**config.mk**
```make
export PLATFORM = asap7
export DESIGN_NAME = cache_line_sequencer_flat
export DESIGN_NICKNAME = d
export VERILOG_FILES = /design/src/rtl/cache_line_sequencer_if.sv /design/src/rtl/cache_line_sequencer.sv /design/src/flat_wrapper.sv
export SDC_FILE = /design/constraint.sdc
export NUM_CORES = 1
export LEC_CHECK = 0
export BUFFER_PORTS_ARGS = -buffer_cell BUFx2_ASAP7_75t_R
export CAP_MARGIN = 20
export CORE_UTILIZATION = 43
export CORNER = TC
export CTS_CLUSTER_DIAMETER = 50
export DETAILED_ROUTE_END_ITERATION = 6
export GPL_ROUTABILITY_DRIVEN = 0
export PLACE_DENSITY = 0.77
export SLEW_MARGIN = 40
export SYNTH_ARGS = -nofsm -noshare
export SYNTH_HDL_FRONTEND = slang
export SYNTH_SLANG_ARGS = --single-unit
export TNS_END_PERCENT = 20
```
**constraint.sdc**
```tcl
# times in ps, capacitances in fF
create_clock -name clk -period 220 [get_ports clk]
set_input_delay 11 -clock clk [delete_from_list [all_inputs] [get_ports clk]]
set_output_delay 11 -clock clk [all_outputs]
set_load 0.5 [all_outputs]
```
**src/rtl/cache_line_sequencer_if.sv**
```systemverilog
// Request, cache-array and memory-bus bundle for cache_line_sequencer.
// master is the sequencer side; slave is the cache/memory/requester side.
// Purely combinational wiring, no storage.
interface cache_line_sequencer_if #(
    parameter int LADDR_W = 15,
    parameter int DATA_W  = 16
);
    logic               req_valid;
    logic               req_ready;
    logic               req_wb;
    logic               req_fill;
    logic [LADDR_W-1:0] req_victim_addr;
    logic [LADDR_W-1:0] req_fill_addr;
    logic [2:0]         wb_idx;
    logic [DATA_W-1:0]  wb_data;
    logic [1:0]         mem_cmd;
    logic [LADDR_W-1:0] mem_addr;
    logic [DATA_W-1:0]  mem_wdata;
    logic [DATA_W-1:0]  mem_rdata;
    logic               mem_beat;
    logic               fill_we;
    logic [2:0]         fill_idx;
    logic [DATA_W-1:0]  fill_data;
    logic               done;
    logic               err;

    modport master (
        input  req_valid, req_wb, req_fill, req_victim_addr, req_fill_addr,
               wb_data, mem_rdata, mem_beat,
        output req_ready, wb_idx, mem_cmd, mem_addr, mem_wdata,
               fill_we, fill_idx, fill_data, done, err
    );

    modport slave (
        output req_valid, req_wb, req_fill, req_victim_addr, req_fill_addr,
               wb_data, mem_rdata, mem_beat,
        input  req_ready, wb_idx, mem_cmd, mem_addr, mem_wdata,
               fill_we, fill_idx, fill_data, done, err
    );
endinterface

```
**src/rtl/cache_line_sequencer.sv**
```systemverilog
// Cache line writeback/fill sequencer: optional 8-beat victim writeback, then optional 8-beat line fill.
// Latency: fill-only with beats every cycle completes (done) 10 cycles after accept; writeback adds 9.
// Backpressure: req_ready only in IDLE; mem_beat paces each beat. SEQ_WATCHDOG_EN adds a stalled-beat abort.
module cache_line_sequencer #(
    parameter int BEATS   = 8,
    parameter int LADDR_W = 15,
    parameter int DATA_W  = 16,
    parameter int TIMEOUT = 255
) (
    input  logic                   clk,
    input  logic                   R_n,
    cache_line_sequencer_if.master bus
);

    typedef enum logic [2:0] {
        IDLE      = 3'd0,
        WB_CMD    = 3'd1,
        WB_DATA   = 3'd2,
        FILL_CMD  = 3'd3,
        FILL_DATA = 3'd4,
        DONE      = 3'd5
    } state_t;

    // The beat counter is a fixed 3 bits, so only 8-beat lines are supported.
    if (BEATS != 8 || TIMEOUT < 1) begin : g_param_check
        $error("cache_line_sequencer: BEATS must be 8 and TIMEOUT at least 1");
    end

    localparam logic [2:0] LAST_IDX = 3'(BEATS - 1);

    state_t             state, state_nxt;
    logic [2:0]         cnt, cnt_nxt;
    logic               wb_lat, fill_lat;
    logic [LADDR_W-1:0] victim_lat, fill_addr_lat;
    logic               accept;
    logic               timeout_hit;

    assign accept = bus.req_valid && (state == IDLE);

    // Request fields are captured once at accept and held for the whole operation.
    always_ff @(posedge clk or negedge R_n) begin
        if (!R_n) begin
            wb_lat        <= 1'b0;
            fill_lat      <= 1'b0;
            victim_lat    <= '0;
            fill_addr_lat <= '0;
        end else if (accept) begin
            wb_lat        <= bus.req_wb;
            fill_lat      <= bus.req_fill;
            victim_lat    <= bus.req_victim_addr;
            fill_addr_lat <= bus.req_fill_addr;
        end
    end

    // State and beat counter registers.
    always_ff @(posedge clk or negedge R_n) begin
        if (!R_n) begin
            state <= IDLE;
            cnt   <= 3'd0;
        end else begin
            state <= state_nxt;
            cnt   <= cnt_nxt;
        end
    end

`ifdef SEQ_WATCHDOG_EN
    localparam int WD_W = $clog2(TIMEOUT + 1);

    logic [WD_W-1:0] wd_cnt;
    logic            in_data;

    assign in_data     = (state == WB_DATA) || (state == FILL_DATA);
    // Fires on the TIMEOUT-th consecutive beatless cycle of a data phase.
    assign timeout_hit = in_data && !bus.mem_beat && (wd_cnt == WD_W'(TIMEOUT - 1));

    // Watchdog restarts on every beat and whenever a data phase is not active.
    always_ff @(posedge clk or negedge R_n) begin
        if (!R_n) begin
            wd_cnt <= '0;
        end else if (!in_data || bus.mem_beat || timeout_hit) begin
            wd_cnt <= '0;
        end else begin
            wd_cnt <= wd_cnt + 1'b1;
        end
    end
`else
    assign timeout_hit = 1'b0;
`endif

    assign bus.err = timeout_hit;

    // Next-state, counter and all bus outputs; outputs idle at zero outside their phase.
    always_comb begin
        state_nxt     = state;
        cnt_nxt       = cnt;
        bus.req_ready = 1'b0;
        bus.mem_cmd   = 2'b00;
        bus.mem_addr  = '0;
        bus.mem_wdata = '0;
        bus.wb_idx    = 3'd0;
        bus.fill_we   = 1'b0;
        bus.fill_idx  = 3'd0;
        bus.fill_data = '0;
        bus.done      = 1'b0;
        unique case (state)
            IDLE: begin
                bus.req_ready = 1'b1;
                if (bus.req_valid) begin
                    if (bus.req_wb)        state_nxt = WB_CMD;
                    else if (bus.req_fill) state_nxt = FILL_CMD;
                    else                   state_nxt = DONE;
                end
            end
            WB_CMD: begin
                bus.mem_cmd  = 2'b11;
                bus.mem_addr = victim_lat;
                cnt_nxt      = 3'd0;
                state_nxt    = WB_DATA;
            end
            WB_DATA: begin
                bus.wb_idx    = cnt;
                bus.mem_wdata = bus.wb_data;
                if (timeout_hit) begin
                    bus.done  = 1'b1;
                    cnt_nxt   = 3'd0;
                    state_nxt = IDLE;
                end else if (bus.mem_beat) begin
                    cnt_nxt = cnt + 3'd1;
                    if (cnt == LAST_IDX) state_nxt = fill_lat ? FILL_CMD : DONE;
                end
            end
            FILL_CMD: begin
                bus.mem_cmd  = 2'b10;
                bus.mem_addr = fill_addr_lat;
                cnt_nxt      = 3'd0;
                state_nxt    = FILL_DATA;
            end
            FILL_DATA: begin
                bus.fill_idx  = cnt;
                bus.fill_data = bus.mem_rdata;
                if (timeout_hit) begin
                    bus.done  = 1'b1;
                    cnt_nxt   = 3'd0;
                    state_nxt = IDLE;
                end else if (bus.mem_beat) begin
                    bus.fill_we = 1'b1;
                    cnt_nxt     = cnt + 3'd1;
                    if (cnt == LAST_IDX) state_nxt = DONE;
                end
            end
            DONE: begin
                bus.done  = 1'b1;
                state_nxt = IDLE;
            end
            default: begin
                state_nxt = IDLE;
            end
        endcase
    end

endmodule

```
**src/flat_wrapper.sv**
```systemverilog
// flat-port wrapper written by rule: the top's interface ports become plain ports
module cache_line_sequencer_flat 
#(
    parameter int BEATS   = 8,
    parameter int LADDR_W = 15,
    parameter int DATA_W  = 16,
    parameter int TIMEOUT = 255
)
  (clk, R_n, bus_req_valid, bus_req_wb, bus_req_fill, bus_req_victim_addr, bus_req_fill_addr, bus_wb_data, bus_mem_rdata, bus_mem_beat, bus_req_ready, bus_wb_idx, bus_mem_cmd, bus_mem_addr, bus_mem_wdata, bus_fill_we, bus_fill_idx, bus_fill_data, bus_done, bus_err);
  cache_line_sequencer_if #(.LADDR_W(LADDR_W), .DATA_W(DATA_W)) bus_i ();
  input  logic clk;
  input  logic R_n;
  input wire logic [$bits(bus_i.req_valid)-1:0] bus_req_valid;
  input wire logic [$bits(bus_i.req_wb)-1:0] bus_req_wb;
  input wire logic [$bits(bus_i.req_fill)-1:0] bus_req_fill;
  input wire logic [$bits(bus_i.req_victim_addr)-1:0] bus_req_victim_addr;
  input wire logic [$bits(bus_i.req_fill_addr)-1:0] bus_req_fill_addr;
  input wire logic [$bits(bus_i.wb_data)-1:0] bus_wb_data;
  input wire logic [$bits(bus_i.mem_rdata)-1:0] bus_mem_rdata;
  input wire logic [$bits(bus_i.mem_beat)-1:0] bus_mem_beat;
  output wire logic [$bits(bus_i.req_ready)-1:0] bus_req_ready;
  output wire logic [$bits(bus_i.wb_idx)-1:0] bus_wb_idx;
  output wire logic [$bits(bus_i.mem_cmd)-1:0] bus_mem_cmd;
  output wire logic [$bits(bus_i.mem_addr)-1:0] bus_mem_addr;
  output wire logic [$bits(bus_i.mem_wdata)-1:0] bus_mem_wdata;
  output wire logic [$bits(bus_i.fill_we)-1:0] bus_fill_we;
  output wire logic [$bits(bus_i.fill_idx)-1:0] bus_fill_idx;
  output wire logic [$bits(bus_i.fill_data)-1:0] bus_fill_data;
  output wire logic [$bits(bus_i.done)-1:0] bus_done;
  output wire logic [$bits(bus_i.err)-1:0] bus_err;
  assign bus_i.req_valid = bus_req_valid;
  assign bus_i.req_wb = bus_req_wb;
  assign bus_i.req_fill = bus_req_fill;
  assign bus_i.req_victim_addr = bus_req_victim_addr;
  assign bus_i.req_fill_addr = bus_req_fill_addr;
  assign bus_i.wb_data = bus_wb_data;
  assign bus_i.mem_rdata = bus_mem_rdata;
  assign bus_i.mem_beat = bus_mem_beat;
  assign bus_req_ready = bus_i.req_ready;
  assign bus_wb_idx = bus_i.wb_idx;
  assign bus_mem_cmd = bus_i.mem_cmd;
  assign bus_mem_addr = bus_i.mem_addr;
  assign bus_mem_wdata = bus_i.mem_wdata;
  assign bus_fill_we = bus_i.fill_we;
  assign bus_fill_idx = bus_i.fill_idx;
  assign bus_fill_data = bus_i.fill_data;
  assign bus_done = bus_i.done;
  assign bus_err = bus_i.err;
  cache_line_sequencer #(.BEATS(BEATS), .LADDR_W(LADDR_W), .DATA_W(DATA_W), .TIMEOUT(TIMEOUT)) u_core (.clk(clk), .R_n(R_n), .bus(bus_i));
endmodule
```
==> summary.txt, run 1 <==
Run status
  – Outcome: finished, violations left
  – Failing checks: negative setup slack

Floorplanning
  – Starting density of the core: 0.441
  – Die extent in x: 10.8 um
  – Die height: approximately 11 um
  – Die ar.: between 100 and 150 sq um
  – Core area: 75.1 sq um
  – Top-Level Pins: about 130
  – # rows: 32

Pwr
  – Psw: roughly 510 uW
  – Clock group share of total power: 0.089
  – VDD IR-drop max: just under 7 mV
  – Combinational share of power: 0.633
  – Sw Share: 0.349
  – Cell Pwr Density: around 25,000 mW/mm^2
  – Lkg Pwr: around 59 nW
  – Reg power frac: 0.278
  – Internal: 950 uW

Critical path
  – Startpoint Class: flip-flop
  – Worst R2R Start: u_core.state[1]$_DFFE_PN0P_
  – Critical path's slowest cell: DFFASRHQNx1
  – Reg2Reg Depth: 8
  – Worst Path Arrival: 259 ps
  – CP endpoint: bus_mem_wdata[2]
  – Worst EP required: between 200 and 250 ps
  – CP peak stage delay: 69 ps
  – Crit end category: primary output
  – Crit-path max FO: 5
  – Reg2reg end: u_core.victim_lat[12]$_DFFE_PN0P_
  – Crit-path cells: BUFx3 -> BUFx6f -> AND3x4 -> BUFx6f -> AND2x4 -> BUFx6f
  – Origin of the worst setup path: u_core.state[0]$_DFFE_PN0P_
  – R2r setup slk: -42 ps
  – Worst setup path class: reg -> out
  – Top cell by count, worst path: BUFx6f

Timing
  – Tmin final: roughly 270 ps
  – Fin crit share: 1.23
  – Max Transition Viols Final: 0
  – RSZ-0062 raised after global routing: true
  – Max Clock Skew: between 5 and 6 ps
  – Final Hold Vio Count: 0
  – Setup_tns: -3508 ps
  – Rel. slew slack: 0.665
  – Worst-case hold slack: between 2 and 3 ps
  – FMAX: roughly 3.7 GHz
  – Worst Tran Pin Value: 107 ps
  – Final setup violating endpoints: 93
  – Setup ws final: -49.8 ps

Synth
  – Synth unique cells: 22
  – Mapped Area: 33.1 sq um
  – Cell count after synthesis: roughly 240
  – Yosys reg bits: 37
  – Post-synthesis xor/xnor area fraction: 0.00529
  – Sequential area share after synthesis: 0.424
  – Adder-Cell Fraction of Synth Area: 0
  – Compound-Gate Fraction of Synth Area: 0.185
  – Largest family of logic cells by synthesized area: simple AND/OR/NAND/NOR gates
  – Mean Syn Cell Area: approximately 0.14 sq um
  – Main synth FF type: DFFASRHQNx1
  – Simple-gate portion of the synthesized area: 0.292
  – Synth warn: 1
  – Asr flop ratio synth: 1.00

Global route
  – Overflow after GRT: 0
  – Tot GR Track Use: 0.105
  – Vias in the first global route: roughly 3.2k
  – Largest net degree at the start of global routing: 25
  – First-pass GRT wire length: ~1500 um

Route
  – Routed vias/inst: 5.70
  – DRT Pass-1 Iters: 2
  – Final antenna-violating net count: 0
  – Vias: roughly 3.2k
  – WL per Instance: 1.79 um
  – Routed WL: approximately 1000 um
  – Initial drt markers: 47
  – DRC viols: 0

Place
  – HPWL Detailed: around 610 um
  – Port Buf Inserts: 125
  – Placed insts: 467

Clock network
  – Clock root cell: BUFx2
  – CTS H-tree depth: 2
  – CTS Sinks: 37
  – Largest buffer count on any clock path: 2
  – Worst-path clk slew: ~37 ps
  – Num CTS Buffers: 5
  – Skew-Pair Late Insertion Delay: between 50 and 60 ps
  – CTS tree: built

Final layout
  – Layout area overhead: 76.0%
  – Share of cells above drive strength 1: 0.670
  – Reg area: ~14 sq um
  – Fillers: roughly 330
  – # diodes: 0
  – Final net count: ~560
  – Multi-input gate area: ~18 sq um
  – Finished Layout Cells: 561

Min path
  – Hold Path Class: in -> reg

Flow run
  – Max-Cap Viols: 0
[cells in the mapped netlist, types with 2 or more instances]
master,n,share of area
INVx1,22,0.029
NAND2x1,17,0.045
BUFx12f,3,0.024
NOR2x1,33,0.087
AO21x2,29,0.089
OAI21x1,6,0.021
AND3x1,8,0.021
AO21x1,5,0.013
DFFASRHQNx1,37,0.42
BUFx6f,2,0.0088
AND2x2,45,0.12
BUFx3,8,0.021
BUFx2,4,0.0088
OA211x2,16,0.056
[area by class of cell]
cell class / instances / area share
sequential: 37 / 0.241
multi-input combinational: 165 / 0.314
tap: 64 / 0.0320
clock buffer: 7 / 0.0128
clock inverter: 1 / 0.00175
tie: 38 / 0.0285
timing repair buffer: 227 / 0.353
inverter: 22 / 0.0170
[registers in the layout, indices dropped and copies added (netlist names)]
signal / count
u_core.victim_lat: 15
u_core.state: 3
u_core.fill_addr_lat: 15
u_core.cnt: 3
u_core.fill_lat: 1
[critical path: cells and delay by family, from the launching register on]
kind	cells	cell delay [ps]
flops	1	69
simple gates	2	49
buf+inv	4	83
[through the flow]
step           worst slack, ps  utilization  cell area (sq um)  total power, mW
6_report                 -49.8        0.775               58.2             1.46
3_5_place_dp             -2.32        0.605               45.4             1.09
4_1_cts                  -45.2        0.755               56.7             1.41
5_1_grt                  -55.7        0.775               58.2             1.51
3_3_place_gp              1.70        0.605               45.4             1.08
2_1_floorplan             6.71            -               34.7            0.938
[logic make-up (layout without fill, tap and decap cells)]
| family | Yosys count | count (layout) |
|---|---|---|
| and+or+nand+nor | 107 | 107 |
| AOI/OAI and AO/OA | 57 | 57 |
| buffers and inverters | 39 | 257 |
| xor gates and xnor gates | 1 | 1 |
| DFF | 37 | 37 |
| other | 2 | 38 |
[how the worst min path moves through the flow]
stage | startpoint | end | slack (ps) | depth (start not counted)
after floorplan | R_n | u_core.cnt[0]$_DFFE_PN0P_ | -10 | 0
after global routing | bus_req_wb | u_core.state[2]$_DFFE_PN0P_ | 1 | 4
after global placement | bus_req_fill_addr[11] | u_core.fill_addr_lat[11]$_DFFE_PN0P_ | 36 | 2
after detailed placement | bus_req_fill_addr[11] | u_core.fill_addr_lat[11]$_DFFE_PN0P_ | 37 | 2
final | bus_req_wb | u_core.state[2]$_DFFE_PN0P_ | 3 | 4
after CTS | bus_req_wb | u_core.state[2]$_DFFE_PN0P_ | 2 | 4
[layer usage]
metal | track usage | vias up | wire, um
M1 | - | 1238 | -
M2 | 0.204 | 1663 | 312
M3 | 0.237 | 226 | 535
M4 | 0.0341 | 71 | 106
M5 | 0.0332 | 0 | 50
M6 | 0 | 0 | 0
M7 | 0 | - | 0
[placed cells by master, fill, tap and decap left out]
cell type    synthesis  layout
XOR2x1               1       1
NAND2x2              0       1
AO21x2              29      29
NOR2x1              33      33
BUFx6f               2      50
INVx5                0       1
DFFASRHQNx1         37      37
INVx3                0       1
TIELOx1              1       1
AND2x2              45      10
BUFx3                8      26
AND2x6               1       1
OR2x6                1       1
NAND2x1             17      16
AND3x2               1       1
AO221x1              1       1
INVx1               22      21
AND3x4               1       3
AND2x4               0      35
OA211x2             16      16
BUFx10               0       1
TIEHIx1              1      37
AND3x1               8       6
AO21x1               5       5
BUFx2                4     156
OAI21x1              6       6
BUFx8                0       1
[repair_timing]
item | 4_1_cts | 5_1_grt
pin swaps | 23 | 19
setup buffers | 12 | 0
resized for setup | 107 | 31
hold buffers | 68 | 0
cloned | 6 | 0
setup endpoints to repair | 92 | 93
endpoints found under the hold margin | 72 | 0
[power by group through the flow]
stage                     Combinational [mW]  Sequential [mW]  Clock [mW]
after global routing                   0.964            0.413       0.137
after floorplan                        0.529            0.409           0
after CTS                              0.877            0.405       0.131
final                                  0.924            0.407       0.130
after detailed placement               0.668            0.421           0
after global placement                 0.660            0.419           0
(Power assumes the default switching activity.)
==> run 2: changes to the inputs <==
--- a/config.mk
+++ b/config.mk
@@ -5,14 +5,15 @@
 export SDC_FILE = /design/constraint.sdc
 export NUM_CORES = 1
 export LEC_CHECK = 0
+export ABC_AREA = 1
 export BUFFER_PORTS_ARGS = -buffer_cell BUFx2_ASAP7_75t_R
 export CAP_MARGIN = 20
-export CORE_UTILIZATION = 43
+export CORE_UTILIZATION = 44
 export CORNER = TC
 export CTS_CLUSTER_DIAMETER = 50
 export DETAILED_ROUTE_END_ITERATION = 6
 export GPL_ROUTABILITY_DRIVEN = 0
-export PLACE_DENSITY = 0.77
+export PLACE_DENSITY = 0.78
 export SLEW_MARGIN = 40
 export SYNTH_ARGS = -nofsm -noshare
 export SYNTH_HDL_FRONTEND = slang
==> run 2 against run 1 <==
The run ends with negative hold slack, negative setup slack unresolved. Combinational power is 2% lower. Count of clock-buffer cells in the layout stayed put. Cell count is 0.71% higher. Synthesized cell count is 6.6% higher. Flip-flop and latch count stayed put.
==> summary.txt, run 2 <==
Run status
  – Outcome: finished, violations left (unchanged)
  – Failing checks: negative hold slack, negative setup slack (was negative setup slack)

Synth
  – Area leader, netlist: DFFASRHQNx1 (unchanged)
  – Top cells by area, synth: DFFASRHQNx1, AND3x1, AO21x2 (was DFFASRHQNx1, AND2x2, AO21x2)
  – Compound-Gate Fraction of Synth Area: 0.173 (was 0.185)
  – Simple-gate portion of the synthesized area: 0.286 (was 0.292)
  – Sequential area share after synthesis: 0.410 (was 0.424)
  – Asr flop ratio synth: 1.00 (unchanged)
  – Share of Yosys cell area claimed by the top area cell type: 0.410 (was 0.424)
  – Count leader, synth: AND3x1 (was AND2x2)
  – Synth warn: 1 (unchanged)
  – Post-synth top cells: AND3x1, INVx1, DFFASRHQNx1, AO21x2, AND2x2 (was AND2x2, DFFASRHQNx1, NOR2x1, AO21x2, INVx1)
  – Synth unique cells: 23 (was 22)
  – Largest family of logic cells by synthesized area: simple AND/OR/NAND/NOR gates (unchanged)
  – Cell count after synthesis: 259 (was 243)
  – Mean Syn Cell Area: 0.132 sq um (was 0.136 sq um)
  – Main synth FF type: DFFASRHQNx1 (unchanged)
  – Yosys reg bits: 37 (unchanged)
  – Post-synthesis xor/xnor area fraction: 0.00937 (was 0.00529)
  – Mapped Area: 34.2 sq um (was 33.1 sq um)
  – Adder-Cell Fraction of Synth Area: 0 (unchanged)

Route
  – DRC viols: 0 (unchanged)
  – WL per Instance: 1.82 um (was 1.79 um)
  – Final antenna-violating net count: 0 (unchanged)
  – Routed WL: 1030 um (was 1000 um)
  – DRT Pass-1 Iters: 4 (was 2)
  – Vias: 3,417 (was 3,198)
  – Initial drt markers: 73 (was 47)
  – Routed vias/inst: 6.05 (was 5.70)

Critical path
  – Reg2reg end: u_core.state[2]$_DFFE_PN0P_ (was u_core.victim_lat[12]$_DFFE_PN0P_)
  – Startpoint Class: flip-flop (unchanged)
  – Worst Path Arrival: 265 ps (was 259 ps)
  – Crit end category: primary output (unchanged)
  – Crit-path max FO: 8 (was 5)
  – Worst EP required: 209 ps (about the same)
  – Worst R2R Start: u_core.state[1]$_DFFE_PN0P_ (unchanged)
  – R2r setup slk: -41 ps (was -42 ps)
  – Reg2Reg Depth: 10 (was 8)
  – Worst setup path class: reg -> out (unchanged)

Clock network
  – Worst-path clk slew: 40 ps (was 37 ps)
  – Num CTS Buffers: 5 (unchanged)
  – Skew-Pair Late Insertion Delay: 55 ps (was 53 ps)
  – CTS H-tree depth: 2 (unchanged)
  – CTS tree: built (unchanged)
  – CTS Sinks: 37 (unchanged)
  – Clock root cell: BUFx2 (unchanged)
  – Largest buffer count on any clock path: 2 (unchanged)

Global route
  – Overflow after GRT: 0 (unchanged)
  – GR Util M2: 0.210 (was 0.204)
  – M3 GRT Util: 0.218 (was 0.237)
  – Routing usage on M4: 0.0342 (was 0.0341)
  – Vias in the first global route: 3,348 (was 3,184)
  – Largest net degree at the start of global routing: 25 (unchanged)
  – Tot GR Track Use: 0.106 (was 0.105)
  – GR peak layer: M3 (unchanged)
  – First-pass GRT wire length: 1550 um (was 1520 um)

Pwr
  – VDD IR-drop max: 7.91 mV (was 6.94 mV)
  – Internal: 852 uW (was 950 uW)
  – Clock group share of total power: 0.095 (was 0.089)
  – Reg power frac: 0.254 (was 0.278)
  – Tot Pwr: 1.39 mW (was 1.46 mW)
  – Lkg Pwr: 48.4 nW (was 58.9 nW)
  – Sw Share: 0.387 (was 0.349)
  – Combinational share of power: 0.651 (was 0.633)
  – Psw: 539 uW (was 510 uW)
  – Cell Pwr Density: 25,200 mW/mm^2 (was 25,100 mW/mm^2)

Timing
  – Worst-case hold slack: -0.239 ps (was 2.72 ps)
  – FMAX: 3.62 GHz (was 3.71 GHz)
  – Worst Tran Pin Value: 109 ps (was 107 ps)
  – Final Hold Vio Count: 1 (was 0)
  – Max Transition Viols Final: 0 (unchanged)
  – Setup ws final: -56.1 ps (was -49.8 ps)
  – Final setup violating endpoints: 95 (was 93)
  – Tmin final: 276 ps (was 270 ps)
  – Rel. slew slack: 0.659 (was 0.665)
  – Max Clock Skew: 5.95 ps (was 5.20 ps)
  – Fin crit share: 1.25 (was 1.23)
  – RSZ-0062 raised after global routing: true (unchanged)
  – Setup_tns: -3616 ps (was -3508 ps)

Final layout
  – Final net count: 568 (was 564)
  – Largest regs: u_core.fill_addr_lat: 15 flops, u_core.victim_lat: 15 flops (unchanged)
  – Fillers: 382 (was 329)
  – Commonest non-fill, non-tap cell in the layout: BUFx2 (unchanged)
  – Share of cells above drive strength 1: 0.573 (was 0.670)
  – # diodes: 0 (unchanged)
  – Layout area overhead: 61.1% (was 76.0%)
  – Most frequent cells in the layout: BUFx2, AND3x1, BUFx3, INVx1 (was BUFx2, BUFx6f, DFFASRHQNx1, TIEHIx1, AND2x4)

Floorplanning
  – Die height: 10.8 um (about the same)
  – Die ar.: 117 sq um (was 116 sq um)
  – # rows: 32 (unchanged)
  – Core area: 75.6 sq um (was 75.1 sq um)
  – Starting density of the core: 0.453 (was 0.441)
  – Top-Level Pins: 127 (unchanged)
  – Die extent in x: 10.8 um (about the same)

Min path
  – Hold Path Class: in -> reg (unchanged)
  – Hold Path Depth: 4 (unchanged)
  – Worst hold start: bus_req_victim_addr[13] (was bus_req_wb)
  – Hold EP: u_core.victim_lat[13]$_DFFE_PN0P_ (was u_core.state[2]$_DFFE_PN0P_)

Flow run
  – Max-Cap Viols: 0 (unchanged)

Place
  – Port Buf Inserts: 125 (unchanged)
  – HPWL Detailed: 720 um (was 607 um)
[run 2: cell count changes after synthesis, sizes merged, moves of 4 or more]
cell / delta
AND3: +37
AO32: +15
OA211: -16
AND2: -30
AOI21: +4
NOR2: -18
INV: +18
NAND3: +5
BUF: +5
[run 2: final cells by class]
type	instances	area, sq um	share of cell area
clock inverter	1	0.102	0.00185
timing repair buffer	220	18.4	0.333
inverter	40	1.84	0.0333
clock buffer	7	0.744	0.0135
tie	38	1.66	0.0301
multi-input combinational	158	16.5	0.300
tap	64	1.87	0.0338
sequential	37	14.0	0.254
[run 2: cell families after synthesis]
family / Yosys count
simple gates: 101
buf+inv: 62
compound gates: 55
flops: 37
xor+xnor: 2
other cells: 2
[run 2: worst max-delay path by stage]
stage / from / endpoint / slack [ps]
6_report: u_core.state[1]$_DFFE_PN0P_ / bus_fill_data[4] / -56
5_1_grt: u_core.state[1]$_DFFE_PN0P_ / bus_fill_data[3] / -66
4_1_cts: u_core.state[1]$_DFFE_PN0P_ / bus_fill_data[4] / -56
3_5_place_dp: u_core.state[1]$_DFFE_PN0P_ / u_core.state[1]$_DFFE_PN0P_ / -12
3_3_place_gp: u_core.state[1]$_DFFE_PN0P_ / u_core.state[1]$_DFFE_PN0P_ / -8
2_1_floorplan: u_core.state[2]$_DFFE_PN0P_ / u_core.fill_lat$_DFFE_PN0P_ / -12
[run 2: metrics by stage]
stage	cell area (sq um)	hold slack, ps	setup slack (ps)	std cells	utilization
detailed placement	47.6	46.9	-11.5	492	0.630
global route	55.1	0.378	-66.2	565	0.730
floorplan	35.8	-10.2	-12.3	295	-
global placement	47.6	45.7	-7.97	492	0.630
CTS	53.5	0.00641	-56.3	553	0.708
finish	55.1	-0.239	-56.1	565	0.730
[run 2: power groups by stage]
| stage | clock [mW] | sequential, mW | combinational, mW |
|---|---|---|---|
| detailed placement | 0 | 0.363 | 0.761 |
| floorplan | 0 | 0.354 | 0.563 |
| global route | 0.137 | 0.358 | 0.945 |
| finish | 0.132 | 0.353 | 0.906 |
| global placement | 0 | 0.361 | 0.750 |
| CTS | 0.132 | 0.352 | 0.857 |
[run 2: routing by layer]
| layer | routed length, um | part of all wire | vias to the layer above |
|---|---|---|---|
| M7 | 0 | 0 | - |
| M3 | 524 | 0.51 | 291 |
| M4 | 112 | 0.11 | 94 |
| M5 | 90 | 0.087 | 0 |
| M6 | 0 | 0 | 0 |
| M1 | - | - | 1293 |
| M2 | 301 | 0.29 | 1739 |
[run 2: critical path, cell delays in order (launching register included)]
cell and delay (ps):
DFFASRHQNx1 77, BUFx3 33, NAND2x2 19, NOR2x2 19, BUFx6f 24, AND2x2 20
BUFx2 18
[run 2: what timing repair did]
item,in CTS,in global routing
setup buffers,7,3
endpoints found under the setup margin,95,95
endpoints found under the hold margin,71,9
cloned,3,0
gates resized for setup,34,27
pin swaps,29,18
hold buffers,43,9
==> run 3: changes to the inputs <==
==> constraint.sdc (replaced) <==
# times in ps, capacitances in fF
create_clock -name clk -period 240 [get_ports clk]
set_input_delay 12 -clock clk [delete_from_list [all_inputs] [get_ports clk]]
set_output_delay 12 -clock clk [all_outputs]
set_load 0.5 [all_outputs]
==> run 3 against run 2 <==
The run ends with negative setup slack unresolved. Total power fell by 9.1%. Non-clock buffer count fell by 13. Via count fell by 1.8%. Register-to-register slack improved by 31 ps. Critical path depth did not move. Design area rose by 0.48%. Count of clock-buffer cells in the layout fell by 2. Combinational power fell by 7.0%. Flip-flop and latch count did not move. Global-route usage fell by 0.48 points. Critical path type unchanged. Largest power group unchanged. Highest routed layer unchanged.
==> summary.txt, run 3 (same netlist as run 2, synthesis figures left out) <==
Run status
  – Outcome: finished, violations left (unchanged)
  – Failing checks: negative setup slack (was negative hold slack, negative setup slack)

Route
  – Vias: 3,356 (was 3,417)
  – Final antenna-violating net count: 0 (unchanged)
  – Routed vias/inst: 6.08 (was 6.05)
  – DRC viols: 0 (unchanged)
  – Routed WL: 965 um (was 1030 um)
  – WL per Instance: 1.75 um (was 1.82 um)
  – DRT Pass-1 Iters: 4 (unchanged)
  – Initial drt markers: 60 (was 73)

Floorplanning
  – # rows: 32 (unchanged)
  – Die height: 10.8 um (unchanged)
  – Core area: 75.6 sq um (unchanged)
  – Top-Level Pins: 127 (unchanged)
  – Die ar.: 117 sq um (unchanged)
  – Die extent in x: 10.8 um (unchanged)
  – Starting density of the core: 0.453 (unchanged)

Clock network
  – CTS H-tree depth: 2 (unchanged)
  – Largest buffer count on any clock path: 2 (unchanged)
  – Worst-path clk slew: 40 ps (about the same)
  – Clock root cell: BUFx2 (unchanged)
  – CTS Sinks: 37 (unchanged)
  – Skew-Pair Late Insertion Delay: 54 ps (was 55 ps)
  – Num CTS Buffers: 5 (unchanged)
  – CTS tree: built (unchanged)

Final layout
  – # diodes: 0 (unchanged)
  – Fillers: 379 (was 382)
  – Final net count: 555 (was 568)
  – Layout area overhead: 61.8% (was 61.1%)
  – Commonest non-fill, non-tap cell in the layout: BUFx2 (unchanged)
  – Util after Layout: 0.733 (was 0.730)
  – Most frequent cells in the layout: BUFx2, AND3x1, BUFx3, INVx1 (unchanged)
  – Largest regs: u_core.fill_addr_lat: 15 flops, u_core.victim_lat: 15 flops (unchanged)
  – Share of cells above drive strength 1: 0.559 (was 0.573)

Timing
  – Final Hold Vio Count: 0 (was 1)
  – Tmin final: approximately 280 ps
  – Fin crit share: 1.16
  – RSZ-0062 raised after global routing: true (unchanged)
  – Worst-case hold slack: 0.413 ps (was -0.239 ps)
  – Setup_tns: -1863 ps (was -3616 ps)
  – FMAX: 3.59 GHz
  – Max Clock Skew: 4.56 ps (was 5.95 ps)
  – Final setup violating endpoints: 79 (was 95)
  – Rel. slew slack: 0.682 (was 0.659)
  – Worst Tran Pin Value: 102 ps (was 109 ps)
  – Setup ws final: -38.6 ps (was -56.1 ps)
  – Max Transition Viols Final: 0 (unchanged)

Flow run
  – Max-Cap Viols: 0 (unchanged)

Critical path
  – Startpoint Class: flip-flop (unchanged)
  – Crit-path cells: NAND2x2 -> BUFx6f -> NOR2x2 -> BUFx6f -> AND2x2 -> BUFx2 (was BUFx3 -> NAND2x2 -> NOR2x2 -> BUFx6f -> AND2x2 -> BUFx2)
  – Reg2reg end: u_core.state[2]$_DFFE_PN0P_ (unchanged)
  – Reg2Reg Depth: 8 (was 10)
  – Worst EP required: 228 ps (was 209 ps)
  – Top cell by count, worst path: BUFx6f
  – R2r setup slk: -10 ps (was -41 ps)
  – Crit end category: primary output (unchanged)
  – Worst setup path class: reg -> out (unchanged)
  – Crit-path max FO: 8 (unchanged)
  – Worst R2R Start: u_core.state[0]$_DFFE_PN0P_ (was u_core.state[1]$_DFFE_PN0P_)
  – Worst Path Arrival: 267 ps (was 265 ps)
  – CP peak stage delay: 90 ps (was 77 ps)
  – Critical path's slowest cell: DFFASRHQNx1 (unchanged)

Global route
  – Largest net degree at the start of global routing: 32 (was 25)
  – First-pass GRT wire length: 1490 um (was 1550 um)
  – Tot GR Track Use: 0.101 (was 0.106)
  – Vias in the first global route: 3,269 (was 3,348)
  – Overflow after GRT: 0 (unchanged)

Place
  – Port Buf Inserts: 125 (unchanged)
  – HPWL Detailed: 685 um (was 720 um)

Min path
  – Hold Path Depth: 4 (unchanged)
  – Hold EP: u_core.fill_addr_lat[3]$_DFFE_PN0P_ (was u_core.victim_lat[13]$_DFFE_PN0P_)
  – Hold Path Class: in -> reg (unchanged)
  – Worst hold start: bus_req_fill_addr[3] (was bus_req_victim_addr[13])

Pwr
  – VDD IR-drop max: 8.49 mV (was 7.91 mV)
  – Tot Pwr: 1.26 mW (was 1.39 mW)
  – Lkg Pwr: 50.7 nW (was 48.4 nW)
  – Cell Pwr Density: 22,800 mW/mm^2 (was 25,200 mW/mm^2)
run 3: cell count changes in the layout (fill, tap and decap cells not counted), moves of 2 or more:
cell and change:
BUFx2 -19, AND2x2 -12, BUFx12f +2, INVx3 +2, BUFx3 -2, AND2x4 +12, BUFx6f +7
run 3: area by class of cell:
class	instances	area, sq um	area share
Timing Repair Buffer	207	18.3	0.329
Inverter	40	1.82	0.0329
Clock buffer	5	0.365	0.00658
Sequential cell	37	14.0	0.253
Tie cell	38	1.66	0.0300
Tap cell	64	1.87	0.0337
Clock inverter	3	0.262	0.00474
Multi-Input combinational cell	158	17.1	0.309
run 3: what timing repair did:
action                     CTS  global route
pin swaps                   37            36
gates cloned                 2             0
gates resized for setup     42            52
hold buffers                47             2
hold endpoints to repair    72             2
setup buffers                6             3
setup endpoints to repair   57            93
run 3: critical path, delay by kind of cell, from the launching register on:
family,cells,cell delay (ps)
buf+inv,3,63
flops,1,90
simple gates,3,57
run 3: report_power, final:
| group | switching, mW | internal [mW] | total, mW |
|---|---|---|---|
| logic | 0.393 | 0.450 | 0.843 |
| clock network | 0.0691 | 0.0278 | 0.0968 |
| registers | 0.0337 | 0.291 | 0.324 |
run 3: worst max-delay path by stage:
stage | endpoint | cells past startpoint | from
global route | bus_mem_addr[14] | 5 | u_core.state[0]$_DFFE_PN0P_
global placement | u_core.cnt[1]$_DFFE_PN0P_ | 5 | u_core.state[0]$_DFFE_PN0P_
detailed placement | u_core.cnt[2]$_DFFE_PN0P_ | 5 | u_core.state[0]$_DFFE_PN0P_
CTS | bus_mem_addr[0] | 5 | u_core.state[0]$_DFFE_PN0P_
finish | bus_fill_data[13] | 6 | u_core.state[0]$_DFFE_PN0P_
floorplan | u_core.fill_lat$_DFFE_PN0P_ | 5 | u_core.state[2]$_DFFE_PN0P_
run 3: metal layers:
layer  vias up  wire (um)  track usage
M7           -          0            0
M6           0          0            0
M3         283        488        0.212
M2        1710        286        0.200
M4          95        106       0.0282
M5           0         83       0.0519
M1        1268          -            -
run 3: metrics by stage:
step	area, sq um	instances	worst slack [ps]
global placement	46.8	484	9.29
CTS	52.9	547	-38.8
floorplan	35.8	295	6.73
finish	55.4	552	-38.6
detailed placement	46.8	484	10.3
global route	55.4	552	-48.3
